<file path="src/rtl/wb_arbiter_pkg.sv">
// Shared write-back types and register-file geometry.
package wb_arbiter_pkg;
  localparam int REGFILE_ADDR   = 3;
  localparam int DATAPATH_WIDTH = 64;
  localparam int NREGS          = 2 ** REGFILE_ADDR;

  typedef struct packed {
    logic                      live;
    logic [REGFILE_ADDR-1:0]   waddr;
    logic [DATAPATH_WIDTH-1:0] wdata;
  } wb_entry;

  function automatic logic [NREGS-1:0] reg_onehot(input logic [REGFILE_ADDR-1:0] addr);
    logic [NREGS-1:0] oh;
    oh       = '0;
    oh[addr] = 1'b1;
    return oh;
  endfunction
endpackage

</file>
<file path="src/rtl/wb_arbiter_if.sv">
// Result sources in, register-file write port and pending state out.
interface wb_arbiter_if #(parameter int FIFO_DEPTH = 4);
  import wb_arbiter_pkg::*;
  localparam int CW = $clog2(FIFO_DEPTH) + 1;

  logic                      alu_valid;
  logic [REGFILE_ADDR-1:0]   alu_waddr;
  logic [DATAPATH_WIDTH-1:0] alu_wdata;
  logic                      mem_valid;
  logic [REGFILE_ADDR-1:0]   mem_waddr;
  logic [DATAPATH_WIDTH-1:0] mem_wdata;
  logic                      mem_ready;
  logic                      wena;
  logic [REGFILE_ADDR-1:0]   waddr;
  logic [DATAPATH_WIDTH-1:0] wdata;
  logic [NREGS-1:0]          pend_mask;
  logic [CW-1:0]             fifo_count;

  modport slave (
    input  alu_valid, alu_waddr, alu_wdata, mem_valid, mem_waddr, mem_wdata,
    output mem_ready, wena, waddr, wdata, pend_mask, fifo_count
  );

  modport master (
    output alu_valid, alu_waddr, alu_wdata, mem_valid, mem_waddr, mem_wdata,
    input  mem_ready, wena, waddr, wdata, pend_mask, fifo_count
  );
endinterface

</file>
<file path="src/rtl/wb_arbiter_fifo.sv">
// Load-return circular buffer with parallel squash of live bits by address.
// Latency: push visible at head the cycle after; pop retires head at the edge.
// Backpressure: caller must not push when full; count exposes occupancy.
module wb_fifo
  import wb_arbiter_pkg::*;
#(
  parameter int FIFO_DEPTH = 4,
  localparam int PW = $clog2(FIFO_DEPTH),
  localparam int CW = PW + 1
) (
  input  logic                    clk,
  input  logic                    reset,
  input  logic                    push,
  input  wb_entry                 push_entry,
  input  logic                    pop,
  input  logic                    squash_valid,
  input  logic [REGFILE_ADDR-1:0] squash_addr,
  output wb_entry                 head,
  output logic [CW-1:0]           count,
  output logic [NREGS-1:0]        pend_mask
);
  wb_entry       mem [FIFO_DEPTH];
  logic [PW-1:0] rptr, wptr;

  always_ff @(posedge clk or posedge reset) begin
    if (reset) begin
      for (int i = 0; i < FIFO_DEPTH; i++) mem[i] <= '0;
      rptr  <= '0;
      wptr  <= '0;
      count <= '0;
    end else begin
      for (int i = 0; i < FIFO_DEPTH; i++) begin
        if (squash_valid && mem[i].waddr == squash_addr) mem[i].live <= 1'b0;
      end
      // Retired slots drop their live bit so pend_mask only sees occupied entries.
      if (pop) begin
        mem[rptr].live <= 1'b0;
        rptr           <= rptr + PW'(1);
      end
      if (push) begin
        mem[wptr]      <= push_entry;
        mem[wptr].live <= push_entry.live & ~(squash_valid && push_entry.waddr == squash_addr);
        wptr           <= wptr + PW'(1);
      end
      case ({push, pop})
        2'b10:   count <= count + CW'(1);
        2'b01:   count <= count - CW'(1);
        default: count <= count;
      endcase
    end
  end

  assign head = mem[rptr];

  always_comb begin
    pend_mask = '0;
    for (int i = 0; i < FIFO_DEPTH; i++) begin
      if (mem[i].live) pend_mask = pend_mask | reg_onehot(mem[i].waddr);
    end
  end
endmodule

</file>
<file path="src/rtl/wb_arbiter.sv">
// Write-back arbiter: ALU first, then queued loads, then bypassed loads.
// Latency: one cycle from acceptance to registered wena/waddr/wdata.
// Backpressure: mem_ready low while the load buffer is full or in reset.
module wb_arbiter
  import wb_arbiter_pkg::*;
#(
  parameter int FIFO_DEPTH = 4,
  localparam int CW = $clog2(FIFO_DEPTH) + 1
) (
  input logic         clk,
  input logic         reset,
  wb_arbiter_if.slave bus
);
  wb_entry                   head;
  logic [CW-1:0]             count;
  logic                      fifo_empty;
  logic                      sel_fifo;
  logic                      bypass;
  logic                      push;
  logic                      wena_nxt;
  logic [REGFILE_ADDR-1:0]   waddr_nxt;
  logic [DATAPATH_WIDTH-1:0] wdata_nxt;

  assign fifo_empty    = (count == '0);
  assign bus.mem_ready = ~reset && (count < CW'(FIFO_DEPTH));
  assign sel_fifo      = ~bus.alu_valid && ~fifo_empty;
  assign bypass        = ~bus.alu_valid && fifo_empty && bus.mem_valid;
  assign push          = bus.mem_valid && bus.mem_ready && ~bypass;
  assign bus.fifo_count = count;

  wb_fifo #(.FIFO_DEPTH(FIFO_DEPTH)) u_fifo (
    .clk          (clk),
    .reset        (reset),
    .push         (push),
    .push_entry   ({1'b1, bus.mem_waddr, bus.mem_wdata}),
    .pop          (sel_fifo),
    .squash_valid (bus.alu_valid),
    .squash_addr  (bus.alu_waddr),
    .head         (head),
    .count        (count),
    .pend_mask    (bus.pend_mask)
  );

  always_comb begin
    wena_nxt  = 1'b0;
    waddr_nxt = '0;
    wdata_nxt = '0;
    if (bus.alu_valid) begin
      wena_nxt  = 1'b1;
      waddr_nxt = bus.alu_waddr;
      wdata_nxt = bus.alu_wdata;
    end else if (sel_fifo) begin
      // A squashed head still pops, but writes nothing.
      wena_nxt  = head.live;
      waddr_nxt = head.waddr;
      wdata_nxt = head.wdata;
    end else if (bypass) begin
      wena_nxt  = 1'b1;
      waddr_nxt = bus.mem_waddr;
      wdata_nxt = bus.mem_wdata;
    end
  end

  always_ff @(posedge clk or posedge reset) begin
    if (reset) begin
      bus.wena  <= 1'b0;
      bus.waddr <= '0;
      bus.wdata <= '0;
    end else begin
      bus.wena  <= wena_nxt;
      bus.waddr <= waddr_nxt;
      bus.wdata <= wdata_nxt;
    end
  end
endmodule
</file>
<file path="src/flat_wrapper.sv">
// flat-port wrapper written by rule: the top's interface ports become plain ports
module wb_arbiter_flat import wb_arbiter_pkg::*;
#(
  parameter int FIFO_DEPTH = 4,
  localparam int CW = $clog2(FIFO_DEPTH) + 1
)
  (clk, reset, bus_alu_valid, bus_alu_waddr, bus_alu_wdata, bus_mem_valid, bus_mem_waddr, bus_mem_wdata, bus_mem_ready, bus_wena, bus_waddr, bus_wdata, bus_pend_mask, bus_fifo_count);
  wb_arbiter_if #(.FIFO_DEPTH(FIFO_DEPTH)) bus_i ();
  input logic clk;
  input logic reset;
  input wire logic [$bits(bus_i.alu_valid)-1:0] bus_alu_valid;
  input wire logic [$bits(bus_i.alu_waddr)-1:0] bus_alu_waddr;
  input wire logic [$bits(bus_i.alu_wdata)-1:0] bus_alu_wdata;
  input wire logic [$bits(bus_i.mem_valid)-1:0] bus_mem_valid;
  input wire logic [$bits(bus_i.mem_waddr)-1:0] bus_mem_waddr;
  input wire logic [$bits(bus_i.mem_wdata)-1:0] bus_mem_wdata;
  output wire logic [$bits(bus_i.mem_ready)-1:0] bus_mem_ready;
  output wire logic [$bits(bus_i.wena)-1:0] bus_wena;
  output wire logic [$bits(bus_i.waddr)-1:0] bus_waddr;
  output wire logic [$bits(bus_i.wdata)-1:0] bus_wdata;
  output wire logic [$bits(bus_i.pend_mask)-1:0] bus_pend_mask;
  output wire logic [$bits(bus_i.fifo_count)-1:0] bus_fifo_count;
  assign bus_i.alu_valid = bus_alu_valid;
  assign bus_i.alu_waddr = bus_alu_waddr;
  assign bus_i.alu_wdata = bus_alu_wdata;
  assign bus_i.mem_valid = bus_mem_valid;
  assign bus_i.mem_waddr = bus_mem_waddr;
  assign bus_i.mem_wdata = bus_mem_wdata;
  assign bus_mem_ready = bus_i.mem_ready;
  assign bus_wena = bus_i.wena;
  assign bus_waddr = bus_i.waddr;
  assign bus_wdata = bus_i.wdata;
  assign bus_pend_mask = bus_i.pend_mask;
  assign bus_fifo_count = bus_i.fifo_count;
  wb_arbiter #(.FIFO_DEPTH(FIFO_DEPTH)) u_core (.clk(clk), .reset(reset), .bus(bus_i));
endmodule
</file>
<file path="config.mk">
export PLATFORM = asap7
export DESIGN_NAME = wb_arbiter_flat
export DESIGN_NICKNAME = d
export VERILOG_FILES = /design/src/rtl/wb_arbiter_pkg.sv /design/src/rtl/wb_arbiter_if.sv /design/src/rtl/wb_arbiter_fifo.sv /design/src/rtl/wb_arbiter.sv /design/src/flat_wrapper.sv
export SDC_FILE = /design/constraint.sdc
export NUM_CORES = 1
export LEC_CHECK = 0
export BUFFER_PORTS_ARGS = -buffer_cell BUFx2_ASAP7_75t_R
export CORE_MARGIN = 1
export CORE_UTILIZATION = 35
export CORNER = TC
export DETAILED_ROUTE_END_ITERATION = 16
export SLEW_MARGIN = 10
export SYNTH_ARGS = -nofsm -noshare
export SYNTH_HDL_FRONTEND = slang
export SYNTH_SLANG_ARGS = --single-unit
</file>
<file path="constraint.sdc">
# times in ps, capacitances in fF
create_clock -name clk -period 1120 [get_ports clk]
set_input_delay 224 -clock clk [delete_from_list [all_inputs] [get_ports clk]]
set_output_delay 224 -clock clk [all_outputs]
set_load 2 [all_outputs]
</file>
<file path="asap7_excerpts/config.mk">
# From asap7/config.mk (excerpt)
# A value set with ?= is a default, which the design's own settings replace.
export DONT_USE_CELLS          = *x1p*_ASAP7* *xp*_ASAP7*
export DONT_USE_CELLS          += SDF* ICG*
export PLACE_DENSITY ?= 0.60
export MIN_ROUTING_LAYER       ?= M2
export MIN_CLK_ROUTING_LAYER   ?= M4
export MAX_ROUTING_LAYER       ?= M7
</file>
<file path="asap7_excerpts/tech.lef">
# From asap7/lef/asap7_tech_1x_201209.lef (excerpt)
LAYER M1
  TYPE ROUTING ;
  DIRECTION VERTICAL ;
  PITCH 0.036 ;
  WIDTH 0.018 ;
END M1
LAYER M2
  TYPE ROUTING ;
  DIRECTION HORIZONTAL ;
  WIDTH 0.018 ;
  PITCH 0.045 0.036 ;
END M2
LAYER M3
  TYPE ROUTING ;
  DIRECTION VERTICAL ;
  PITCH 0.036 ;
  WIDTH 0.018 ;
END M3
LAYER M4
  TYPE ROUTING ;
  DIRECTION HORIZONTAL ;
  PITCH 0.048 ;
  WIDTH 0.024 ;
END M4
LAYER M5
  TYPE ROUTING ;
  DIRECTION VERTICAL ;
  PITCH 0.048 ;
  WIDTH 0.024 ;
END M5
LAYER M6
  TYPE ROUTING ;
  DIRECTION HORIZONTAL ;
  PITCH 0.064 ;
  WIDTH 0.032 ;
END M6
LAYER M7
  TYPE ROUTING ;
  DIRECTION VERTICAL ;
  PITCH 0.064 ;
  WIDTH 0.032 ;
  TYPE ROUTING ;
  DIRECTION VERTICAL ;
END M7
# From asap7/lef/asap7sc7p5t_28_R_1x_220121a.lef (excerpt)
SITE asap7sc7p5t
  CLASS CORE ;
  SIZE 0.054 BY 0.270 ;
END asap7sc7p5t
</file>
<file path="asap7_excerpts/setRC.tcl">
# From asap7/setRC.tcl (excerpt)
# kohm/um and fF/um, for estimates until the routed wires are extracted.
set_layer_rc -layer M2 -resistance 4.62311E-02 -capacitance 1.84542E-01
set_layer_rc -layer M3 -resistance 3.63251E-02 -capacitance 1.53955E-01
set_layer_rc -layer M4 -resistance 2.03083E-02 -capacitance 1.89434E-01
set_layer_rc -layer M5 -resistance 1.93005E-02 -capacitance 1.71593E-01
set_layer_rc -layer M6 -resistance 1.18619E-02 -capacitance 1.76146E-01
set_layer_rc -layer M7 -resistance 1.25311E-02 -capacitance 1.47030E-01
set_wire_rc -signal -resistance 3.23151E-02 -capacitance 1.73323E-01
set_wire_rc -clock -resistance 5.13971E-02 -capacitance 1.44549E-01
</file>
<file path="asap7_excerpts/cells.lib">
/* An excerpt, not the whole library; the values are those that the flow read. It holds, for a
   selection of cell families, the type with the most total area after synthesis of run 1. Some
   cells of the worst setup path after synthesis of run 1 are included. Some of that path's arcs
   have their delay table, with only the index points near the path's slews and loads. Units and
   nominal conditions, the same in each file, are given once. Other cells, attributes and tables are
   omitted. */
/* asap7/lib/NLDM/asap7sc7p5t_AO_RVT_TT_nldm_211120.lib.gz */
library (asap7sc7p5t_AO_RVT_TT_nldm_211120) {
  delay_model : table_lookup;
  capacitive_load_unit (1,ff);
  leakage_power_unit : "1pW";
  time_unit : "1ps";
  voltage_unit : "1V";
  nom_temperature : 25;
  nom_voltage : 0.7;
  operating_conditions (PVT_0P7V_25C) {
    process : 1;
    temperature : 25;
    voltage : 0.7;
  }
  cell (AO21x1_ASAP7_75t_R) {
    area : 0.08748;
    leakage_power () {
      value : 121.333;
    }
    pin (Y) {
      direction : output;
      function : "(A1 * A2) + (B)";
    }
    pin (A1) {
      direction : input;
      capacitance : 0.556025;
    }
    pin (A2) {
      direction : input;
      capacitance : 0.57002;
    }
    pin (B) {
      direction : input;
      capacitance : 0.570737;
    }
  }
}
/* asap7/lib/NLDM/asap7sc7p5t_INVBUF_RVT_TT_nldm_220122.lib.gz */
library (asap7sc7p5t_INVBUF_RVT_TT_nldm_211120) {
  lu_table_template (delay_template_7x7_x1) {
    variable_1 : input_net_transition;
    variable_2 : total_output_net_capacitance;
  }
  cell (BUFx2_ASAP7_75t_R) {
    area : 0.0729;
    leakage_power () {
      value : 136.426;
    }
    pin (Y) {
      direction : output;
      function : "A";
    }
    pin (A) {
      direction : input;
      capacitance : 0.534279;
    }
  }
  cell (INVx1_ASAP7_75t_R) {
    area : 0.04374;
    leakage_power () {
      value : 51.1588;
    }
    pin (Y) {
      direction : output;
      function : "!A";
    }
    pin (A) {
      direction : input;
      capacitance : 0.619928;
    }
  }
  cell (INVx2_ASAP7_75t_R) {
    area : 0.05832;
    pin (Y) {
      direction : output;
      function : "!A";
      timing () {
        related_pin : "A";
        timing_sense : negative_unate;
        timing_type : combinational;
        cell_rise (delay_template_7x7_x1) {
          index_1 ("5, 10");
          index_2 ("46.08, 92.16");
          values ( \
            "94.8683, 185.85", \
            "96.5722, 187.521" \
          );
        }
      }
    }
    pin (A) {
      direction : input;
      capacitance : 1.19281;
    }
  }
}
/* asap7/lib/NLDM/asap7sc7p5t_OA_RVT_TT_nldm_211120.lib.gz */
library (asap7sc7p5t_OA_RVT_TT_nldm_211120) {
  cell (OA211x2_ASAP7_75t_R) {
    area : 0.11664;
    leakage_power () {
      value : 158.446;
    }
    pin (Y) {
      direction : output;
      function : "(A1 * B * C) + (A2 * B * C)";
    }
    pin (A1) {
      direction : input;
      capacitance : 0.488092;
    }
    pin (A2) {
      direction : input;
      capacitance : 0.516908;
    }
    pin (B) {
      direction : input;
      capacitance : 0.393812;
    }
    pin (C) {
      direction : input;
      capacitance : 0.404454;
    }
  }
}
/* asap7/lib/NLDM/asap7sc7p5t_SEQ_RVT_TT_nldm_220123.lib */
library (asap7sc7p5t_SEQ_RVT_TT_nldm_220123) {
  cell (DFFASRHQNx1_ASAP7_75t_R) {
    area : 0.37908;
    leakage_power () {
      value : 288.555;
    }
    pin (QN) {
      direction : output;
      function : "IQN";
    }
    pin (CLK) {
      direction : input;
      capacitance : 0.462899;
    }
    pin (D) {
      direction : input;
      capacitance : 0.561679;
    }
    pin (RESETN) {
      direction : input;
      capacitance : 0.73979;
    }
    pin (SETN) {
      direction : input;
      capacitance : 1.07945;
    }
    ff (IQN,IQNN) {
      clear : "!SETN";
      clocked_on : "CLK";
      next_state : "!D";
      preset : "!RESETN";
    }
  }
}
/* asap7/lib/NLDM/asap7sc7p5t_SIMPLE_RVT_TT_nldm_211120.lib.gz */
library (asap7sc7p5t_SIMPLE_RVT_TT_nldm_211120) {
  lu_table_template (delay_template_7x7_x1) {
    variable_1 : input_net_transition;
    variable_2 : total_output_net_capacitance;
  }
  cell (AND2x2_ASAP7_75t_R) {
    area : 0.08748;
    pin (Y) {
      direction : output;
      function : "(A * B)";
      timing () {
        related_pin : "B";
        timing_sense : positive_unate;
        timing_type : combinational;
        cell_rise (delay_template_7x7_x1) {
          index_1 ("80, 160, 320");
          index_2 ("1.44, 2.88");
          values ( \
            "35.9253, 39.6315", \
            "44.7857, 48.6958", \
            "55.5272, 59.9823" \
          );
        }
      }
    }
    pin (A) {
      direction : input;
      capacitance : 0.483326;
    }
    pin (B) {
      direction : input;
      capacitance : 0.526322;
    }
  }
}
</file>
The excerpt's cells in the synthesized netlist of run 1

Cells by type:

| cell             | count | area of all instances (µm²) |
|---|---|---|
| DFFASRHQNx1      | 347   | 131.541 |
| AO21x1           | 267   | 23.357 |
| OA211x2          | 138   | 16.096 |
| INVx1            | 348   | 15.222 |
| BUFx2            | 208   | 15.163 |
| AND2x2           | 81    | 7.086 |
| INVx2            | 3     | 0.175 |
| other types (24) | 720   | 78.120 |
| total            | 2112  | 286.759 |

Cell delays on the worst setup path before layout of run 1

No wires, ideal clock.

Path kind: in2out
Arrival at the input port: 224.0 ps

Arc by arc:

| cell   | arc    | transitions  | slew at the input (ps) | load capacitance (fF) | arc delay (ps) |
|---|---|---|---|---|---|
| INVx2  | A to Y | fall to rise | 0.0                    | 258.35                | 512.4 |
| AND2x2 | B to Y | rise to rise | 1130.1                 | 2.00                  | 112.7 |

Arrival: 849.2 ps
Data required time: 896.0 ps
Path slack: 46.8 ps

==> impl_metrics.py, run 1 <==
metrics = {
    "outcome": {
        "status": "finished with violations",
        "failed_checks": "max-slew violations",
    },
    "timing": {
        "max_freq_mhz": 1540,
        "final.setup.tns_ps": 0,
        "slew_violations": 133,
        "setup_slack_ps": 470,
        "min_period_ps": 650,
        "fin_skew_ps": 10.5,
        "holdWs_ps": 69.2,
        "slew_headroom_pct": -19.3,
        "hold_viol": 0,
        "rsz0062_at_grt": "no",
        "setup_viol": 0,
        "min_period_over_period_pct": 58.0,
        "worstMarginPinSlew_ps": 382,
    },
    "clock_tree": {
        "postCtsSetupBuffers": 0,
        "htreeDepth": 1,
        "clock-sinks": 347,
        "clock_path_buffers": 3,
        "cts_tree": "done",
        "postCtsResizedCells": 0,
        "clk_pin_slew_worst_paths_ps": 19,
        "clock_latency_ps": 95,
        "numCtsBuffers": 22,
        "cts_root_buf": "BUFx8",
        "ctsHoldBuffers": 0,
    },
    "final_layout": {
        "fin_nets": 2642,
        "syn_to_final_growth_pct": 11.9,
        "n_antenna_cell": 0,
        "drive_gt1_share_pct": 29.9,
        "fin_cells": 2782,
    },
    "power": {
        "p_leak_nw": 207,
        "power-per-cell-area_mw_per_mm2": 5890,
        "totalPowerFinal_mw": 1.89,
        "vdd.ir_drop.worst_mv": 2.27,
    },
    "place": {
        "post-dp-hpwl_mm": 4.41,
        "portBuffers": 217,
        "dpl.cell_count": 2740,
        "routabilityCongestion": 0.554,
        "place_ws_ps": 384,
    },
    "setup_path": {
        "cp_num_buf_inv": 3,
        "cp.depth": 6,
        "reg2reg_depth": 5,
        "cp.arrival_ps": 719,
        "cp_max_fo": 77,
        "cp-start-kind": "input pin",
        "crit_type": "in2reg",
        "crit_path_end_kind": "register",
        "path_cells": "BUFx2 > INVx3 > AND3x1 > OR4x1 > BUFx3 > AO21x1",
        "ff2ff_setup_slack_ps": 633,
        "slowest_stage": "INVx3",
        "cp_data_required_time_ps": 1189,
        "max_stage_delay_ps": 118,
        "path_delay_family": "buffers and inverters",
    },
    "route": {
        "ant_nets": 0,
        "drc": 0,
        "num_vias": 22654,
        "wl_per_cell_microns": 2.84,
        "dr.pass1.iters": 5,
        "drt_iter0_drc": 622,
        "viasPerCell": 8.14,
        "wirelength_mm": 7.90,
    },
    "die": {
        "num_rows": 105,
        "core_sq_um": 810,
        "start_util_pct": 35.4,
        "die-width_microns": 30.6,
        "die_area_sq_um": 938,
        "io_pins": 218,
        "dieHeight_microns": 30.6,
    },
    "logic_synthesis": {
        "synth_area_sq_um": 287,
        "ys_types": 31,
        "syn_avg_cell_area_sq_um": 0.136,
        "yosysTopAreaCell": "DFFASRHQNx1",
        "synth_area_leaders": "DFFASRHQNx1, AO21x1, OA211x2",
        "synth-seq-cells": 347,
        "synth_warnings": 1,
        "seq_area_frac_synth_pct": 45.9,
        "synth_cells": 2112,
        "yosysTopAreaCellShare_pct": 45.9,
    },
    "hold_path": {
        "hold_class": "reg2reg",
        "hold_depth": 2,
    },
    "grt": {
        "first_global_vias": 19937,
        "grt_max_degree": 207,
        "grt_pass1_wl_mm": 11.6,
        "grt.overflow.total": 0,
        "grt_util_all_layers_pct": 9.79,
    },
    "job": {
        "cap_violations": 0,
    },
}
## placed cells by master, fill, tap and decap left out, types with 7 or more instances in the layout
| cell | netlist | layout |
|---|---|---|
| AND2x2 | 81 | 81 |
| AND4x1 | 140 | 140 |
| AND5x1 | 68 | 68 |
| AO21x1 | 267 | 267 |
| AO21x2 | 10 | 10 |
| BUFx16f | 0 | 20 |
| BUFx2 | 208 | 218 |
| BUFx3 | 8 | 25 |
| DFFASRHQNx1 | 347 | 347 |
| INVx1 | 348 | 345 |
| INVx3 | 0 | 7 |
| NAND2x1 | 139 | 139 |
| OA211x2 | 138 | 138 |
| OA21x2 | 137 | 137 |
| OA22x2 | 67 | 67 |
| OR4x1 | 19 | 19 |
| OR5x1 | 68 | 68 |
| TIEHIx1 | 1 | 347 |
| XNOR2x2 | 16 | 16 |
## through the flow
stage | area, sq um | util (%)
after floorplan | 302 | -
after global placement | 311 | 38.4
after detailed placement | 311 | 38.4
after CTS | 319 | 39.5
after global routing | 321 | 39.6
final | 321 | 39.6
## Yosys cell counts, drive strengths merged
master / count
AO33: 5
AND5: 68
AO21: 277
NAND3: 1
INV: 352
OA211: 138
OA21: 137
TIEHI: 1
OA22: 67
OR4: 19
OR5: 68
AND4: 140
OR2: 2
BUF: 226
AND2: 81
OR3: 5
AND3: 6
DFFASRHQN: 347
XNOR2: 16
AO32: 3
NOR2: 6
XOR2: 3
AO221: 5
NAND2: 139
## path summary, 6_finish.rpt
path                                                to                   start
worst max-delay path            u_core.u_fifo.mem[171]           bus_alu_valid
worst min-delay path            u_core.u_fifo.mem[158]  u_core.u_fifo.mem[158]
worst max register to register   u_core.u_fifo.mem[42]  u_core.u_fifo.count[0]
worst min register to register  u_core.u_fifo.mem[158]  u_core.u_fifo.mem[158]
max in group asynchronous        u_core.u_fifo.mem[22]                   reset
min in group asynchronous       u_core.u_fifo.count[1]                   reset
## cell families after synthesis
kind of cell | Yosys count | share of synthesized area (%)
buffers and inverters | 578 | 11.5
and+or+nand+nor | 535 | 18.5
xor gates and xnor gates | 19 | 1.06
DFF | 347 | 45.9
AOI/OAI and AO/OA | 632 | 23.0
other | 1 | 0.0153
## tightest hold or removal path: cells and delay by family, from the launching register on
family                 cells  cell delay (ps)
AOI/OAI and AO/OA          1               21
DFF                        1               53
buffers and inverters      1               10
## final cells by class
cell class	instances	area, sq um
clock buffer	27	7.63
multi-input combinational	1186	122
sequential	347	132
tap	263	7.67
timing repair buffer	248	19.9
fill	4032	489
clock inverter	12	1.04
tie	347	15.2
inverter	352	15.6
## flip-flops by register name (all words and copies together), names as in the netlist
| name | cells |
|---|---|
| u_core.u_fifo.mem | 272 |
| u_core.bus.wdata | 64 |
| u_core.bus.waddr | 3 |
| u_core.u_fifo.count | 3 |
| u_core.u_fifo.rptr | 2 |
| u_core.u_fifo.wptr | 2 |
| u_core.bus.wena | 1 |
## where the power goes
part           internal, mW  switching (mW)
registers             0.585          0.0951
logic                 0.437           0.480
clock network         0.148           0.142
## per-layer routing
metal	vias up	GRT usage (%)	wire, microns
M7	-	0	3
M6	3	0	0
M5	3	2.00	249
M4	197	1.98	904
M3	1882	20.3	3850
M2	12756	23.5	2890
M1	7813	-	-
No activity file was read; power rests on OpenSTA's default activity.
==> run 2: changes to the inputs <==
- clock period: 1120 -> 630 ps (I/O delays scaled with it)
==> run 2 against run 1 <==
- the run still ends with max-slew violations unresolved
- largest cell class unchanged
- highest routed layer is now M5
- worst setup slack worse by 290 ps
- hold slack got worse by 18 ps
- cell count increased by 0.36%
- sequential cell count unchanged
- first-iteration DRC count rose by 25%
- critical path type is now reg2out
- total power up 78%
- critical path depth decreased by 1
- register-to-register slack worse by 420 ps
- global-route usage barely moved
- via count fell by 0.49%
- utilization rose by 0.14 points
==> impl_metrics.py, run 2 (synthesis results as in run 1) <==
metrics = {
    "timing": {
        "slew_violations": 47,
        "fin_skew_ps": 10.3,
        "setup_slack_ps": 183,
        "setup_viol": 0,
        "final.setup.tns_ps": 0,
        "worstMarginPinSlew_ps": 343,
        "min_period_ps": 447,
        "slew_headroom_pct": -7.32,
        "holdWs_ps": 51.5,
        "rsz0062_at_grt": "no",
        "min_period_over_period_pct": 71.0,
        "max_freq_mhz": 2240,
        "hold_viol": 0,
    },
    "hold_path": {
        "holdCritStartpoint": "bus_alu_wdata[59]",
        "hold_class": "in2reg",
    },
    "final_layout": {
        "n_antenna_cell": 0,
        "drive_gt1_share_pct": 30.2,
        "largest_reg_flops": 272,
        "largestRegisters": "u_core.u_fifo.mem (272), u_core.bus.wdata (64)",
        "regMostFlops": "u_core.u_fifo.mem",
        "fin_cells": 2792,
        "syn_to_final_growth_pct": 12.3,
        "design_area_sq_um": 322,
        "final_cell_mix": "DFFASRHQNx1, TIEHIx1, INVx1, AO21x1, BUFx2",
        "fin_nets": 2653,
    },
    "outcome": {
        "status": "finished with violations",
        "failed_checks": "max-slew violations",
    },
    "die": {
        "dieHeight_microns": 30.6,
        "io_pins": 218,
        "start_util_pct": 35.4,
        "core_sq_um": 810,
        "die_area_sq_um": 938,
        "die-width_microns": 30.6,
        "num_rows": 105,
    },
    "power": {
        "p_sw_mw": 1.27,
        "vdd.ir_drop.worst_mv": 4.57,
        "p_leak_nw": 209,
        "pwr-share-clk_pct": 15.8,
        "p_sw_share_pct": 37.7,
        "p_comb_share_pct": 48.1,
        "seq_power_share_pct": 36.1,
        "power-per-cell-area_mw_per_mm2": 10500,
        "internal_power_mw": 2.10,
    },
    "clock_tree": {
        "postCtsResizedCells": 0,
        "cts_root_buf": "BUFx8",
        "cts_tree": "done",
        "clk_pin_slew_worst_paths_ps": 20,
        "clock-sinks": 347,
        "clock_path_buffers": 3,
        "ctsHoldBuffers": 0,
        "postCtsSetupBuffers": 0,
        "htreeDepth": 1,
        "clock_latency_ps": 94,
        "numCtsBuffers": 22,
    },
    "grt": {
        "grtUsagem2_pct": 23.3,
        "grt_pass1_wl_mm": 11.7,
        "grt_util_all_layers_pct": 9.82,
        "grt_use_m3_pct": 21.0,
        "first_global_vias": 20105,
        "grt_util_m4_pct": 1.60,
        "grt.overflow.total": 0,
        "grt_max_degree": 207,
        "grt_busiest_layer": "M2",
    },
    "job": {
        "cap_violations": 0,
    },
    "place": {
        "dpl_cell_area_sq_um": 313,
        "routabilityCongestion": 0.555,
        "post-dp-hpwl_mm": 4.59,
        "dpl.cell_count": 2754,
        "portBuffers": 217,
        "place_ws_ps": 179,
    },
    "route": {
        "dr.pass1.iters": 4,
        "ant_nets": 0,
        "viasPerCell": 8.07,
        "num_vias": 22544,
        "wl_per_cell_microns": 2.83,
        "wirelength_mm": 7.90,
        "drt_iter0_drc": 779,
        "drc": 0,
    },
    "setup_path": {
        "cp_data_required_time_ps": 504,
        "cp-start-kind": "register",
        "r2r-start": "u_core.u_fifo.count[0]",
        "cp_max_fo": 6,
        "path_cells": "INVx1 > AND2x2 > AO32x1 > AO221x1 > BUFx2",
        "slowest_stage": "DFFASRHQNx1",
        "max_stage_delay_ps": 80,
        "cp.arrival_ps": 321,
        "crit_type": "reg2out",
        "critPathLaunch": "u_core.u_fifo.mem[200]",
        "crit_path_end_kind": "output port",
    },
}
-- run 2: stage by stage --
| stage | utilization, % | power, mW |
|---|---|---|
| floorplan | - | 2.58 |
| finish | 39.8 | 3.37 |
| global placement | 38.6 | 2.82 |
| CTS | 39.8 | 3.37 |
| detailed placement | 38.6 | 2.84 |
| global route | 39.8 | 3.49 |
-- run 2: layout make-up --
type                    count  area (sq um)
fillers                  4072           488
flip-flops and latches    347           132
multi-input cells        1186           122
repair buffers            259          20.4
inverters                 352          15.7
tie cells                 347          15.2
clock buffers              35          8.72
well taps                 263          7.67
clock inverters             3         0.539
-- run 2: layer usage --
| layer | up-vias | wire (microns) |
|---|---|---|
| M1 | 7834 | - |
| M2 | 12792 | 2890 |
| M3 | 1711 | 3980 |
| M4 | 207 | 809 |
| M5 | 0 | 220 |
| M6 | 0 | 0 |
| M7 | - | 0 |
-- run 2: path summary, 6_finish.rpt --
check	to	slack (ps)	cells past startpoint
setup / recovery	bus_pend_mask[5]	183	5
hold / removal	u_core.bus.wdata[59]	51	2
setup reg to reg	u_core.u_fifo.mem[169]	213	5
hold reg to reg	u_core.u_fifo.mem[173]	69	2
max in group asynchronous	u_core.bus.wdata[27]	303	4
min in group asynchronous	u_core.u_fifo.mem[199]	57	2
-- run 2: power groups by stage --
stage,clock [mW],sequential [mW],combinational (mW)
6_report,0.531,1.22,1.62
5_1_grt,0.555,1.23,1.70
4_1_cts,0.537,1.22,1.62
3_5_place_dp,0,1.23,1.61
3_3_place_gp,0,1.23,1.60
2_1_floorplan,0,1.19,1.39
-- run 2: worst max-delay path, delay by kind of cell (launching register included) --
family | cells | cell delay, ps
buffers and inverters | 2 | 53
AOI/OAI and AO/OA | 2 | 63
DFF | 1 | 80
and+or+nand+nor | 1 | 29
==> run 3: changes to the inputs <==
- clock period: 630 -> 420 ps (I/O delays scaled with it)
==> run 3 against run 2 <==
- the run now ends clean
- sequential power increased by 48%
- design area up 0.28%
- clock skew grew 0.24 ps
- total power up 50%
- via count increased by 0.51%
- sequential share of layout area is 0.11 points lower
- cell count increased by 0.18%
- register-to-register slack got worse by 190 ps
- die area did not move
- worst setup slack lost 170 ps
- critical endpoint unchanged
==> impl_metrics.py, run 3 (synthesis results as in run 1) <==
metrics = {
    "setup_path": {
        "cp-start-kind": "register",
        "path_cells": "INVx1 > AND2x2 > AO32x1 > AO221x1 > BUFx2",
        "cp_data_required_time_ps": 336,
        "max_stage_delay_ps": 82,
        "r2r-start": "u_core.u_fifo.count[2]",
        "reg2reg_depth": 4,
        "slowest_stage": "DFFASRHQNx1",
        "ff2ff_setup_slack_ps": 20,
        "crit_path_end_kind": "output port",
        "critPathLaunch": "u_core.u_fifo.mem[200]",
        "cp.arrival_ps": 321,
        "cp_max_fo": 6,
        "crit_type": "reg2out",
        "regToRegEndpoint": "u_core.u_fifo.mem[177]",
    },
    "power": {
        "seq_power_share_pct": 35.8,
        "p_sw_share_pct": 37.8,
        "p_leak_nw": 211,
        "power-per-cell-area_mw_per_mm2": 15700,
        "p_comb_share_pct": 48.8,
        "pwr-share-clk_pct": 15.4,
        "vdd.ir_drop.worst_mv": 5.42,
        "totalPowerFinal_mw": 5.06,
        "internal_power_mw": 3.15,
        "p_sw_mw": 1.91,
    },
    "die": {
        "dieHeight_microns": 30.6,
        "io_pins": 218,
        "die_area_sq_um": 938,
        "num_rows": 105,
        "start_util_pct": 35.4,
        "die-width_microns": 30.6,
        "core_sq_um": 810,
    },
    "grt": {
        "grt_pass1_wl_mm": 12.0,
        "grt.overflow.total": 0,
        "grt_util_all_layers_pct": 9.99,
        "first_global_vias": 20430,
        "grt_max_degree": 124,
    },
    "route": {
        "drc": 0,
        "num_vias": 22658,
        "ant_nets": 0,
        "wl_per_cell_microns": 2.86,
        "m4_length_microns": 856,
        "wirelength_mm": 8.00,
        "drt_iter0_drc": 654,
        "dr.pass1.iters": 4,
        "wl_m2_mm": 2.92,
        "m3_length_mm": 4.05,
        "viasPerCell": 8.10,
    },
    "final_layout": {
        "final_cell_mix": "DFFASRHQNx1, TIEHIx1, INVx1, AO21x1, BUFx2",
        "largestRegisters": "u_core.u_fifo.mem (272), u_core.bus.wdata (64)",
        "syn_to_final_growth_pct": 12.6,
        "regMostFlops": "u_core.u_fifo.mem",
        "drive_gt1_share_pct": 30.3,
        "fin_nets": 2658,
        "fillers": 4058,
        "design_area_sq_um": 323,
        "n_antenna_cell": 0,
        "largest_reg_flops": 272,
        "fin_cells": 2797,
    },
    "timing": {
        "worstMarginPinSlew_ps": 316,
        "hold_viol": 0,
        "slew_violations": 0,
        "max_freq_mhz": 2470,
        "setup_viol": 0,
        "setup_slack_ps": 15.0,
        "fin_skew_ps": 10.5,
        "min_period_over_period_pct": 96.4,
        "min_period_ps": 405,
        "rsz0062_at_grt": "no",
        "slew_headroom_pct": 1.10,
        "final.setup.tns_ps": 0,
    },
    "clock_tree": {
        "ctsHoldBuffers": 0,
        "clock_path_buffers": 3,
        "clock_latency_ps": 95,
        "cts_root_buf": "BUFx8",
        "postCtsResizedCells": 0,
        "numCtsBuffers": 22,
        "clock-sinks": 347,
        "htreeDepth": 1,
        "postCtsSetupBuffers": 0,
        "cts_tree": "done",
        "clk_pin_slew_worst_paths_ps": 17,
    },
    "place": {
        "dpl_cell_area_sq_um": 314,
        "place_ws_ps": 59.5,
        "routabilityCongestion": 0.548,
        "post-dp-hpwl_mm": 4.57,
        "portBuffers": 217,
        "dpl.cell_count": 2759,
    },
    "job": {
        "cap_violations": 0,
    },
    "hold_path": {
        "hold_class": "in2async",
    },
    "outcome": {
        "status": "completed",
    },
}
-- run 3: changes by cell type in the layout (fill, tap and decap cells not counted) --
cell          previous run  this run
BUFx10                   5         6
BUFx6f                  11        15
INVx2                    4         5
INVx6                    1         0
INVx4                    1         2
CKINVDCx6p67             1         0
INVx5                    0         1
CKINVDCx10               0         1
BUFx8                    8         6
BUFx3                   29        27
BUFx24                   0         1
INVx3                    2         3
-- run 3: through the flow --
step | hold WS (ps) | util [%]
after floorplan | 67.7 | -
after global placement | 69.3 | 38.8
after detailed placement | 69.1 | 38.8
after CTS | 5.02 | 39.9
after global routing | 1.97 | 39.9
final | 6.49 | 39.9
-- run 3: routing by layer --
layer  vias up  track usage [%]  share of wire (%)
M5           0             1.47                2.2
M6           0                0                  0
M2       12949             23.6                 37
M1        7844                -                  -
M3        1696             21.4                 51
M7           -                0                  0
M4         169             1.96                 11
-- run 3: layout make-up --
type | instances | area, sq um | area share (%)
Clock buffer | 32 | 8.16 | 2.53
Multi-Input combinational cell | 1186 | 122 | 37.9
Timing Repair Buffer | 264 | 21.6 | 6.70
Sequential cell | 347 | 132 | 40.7
Tap cell | 263 | 7.67 | 2.38
Tie cell | 347 | 15.2 | 4.70
Clock inverter | 6 | 0.758 | 0.235
Inverter | 352 | 15.7 | 4.85
-- run 3: worst max path at each step --
stage                        endpoint  slack, ps  cells after the start
4_1_cts              bus_pend_mask[5]         12                      5
3_5_place_dp   u_core.u_fifo.mem[192]         59                      6
3_3_place_gp   u_core.u_fifo.mem[178]         56                      6
2_1_floorplan   u_core.u_fifo.mem[66]        0.4                      7
5_1_grt              bus_pend_mask[5]          2                      5
6_report             bus_pend_mask[5]         15                      5
-- run 3: power groups by stage --
stage	sequential [mW]	clock, mW	combinational, mW
after floorplan	1.78	0	2.09
after global placement	1.83	0	2.43
after detailed placement	1.83	0	2.44
after CTS	1.81	0.787	2.46
after global routing	1.84	0.818	2.58
final	1.81	0.780	2.47
-- run 3: worst max-delay path: cells and delay by family, from the launching register on --
| kind | cells | cell delay [ps] |
|---|---|---|
| DFF | 1 | 82 |
| AOI/OAI and AO/OA | 2 | 62 |
| buffers and inverters | 2 | 52 |
| and+or+nand+nor | 1 | 29 |
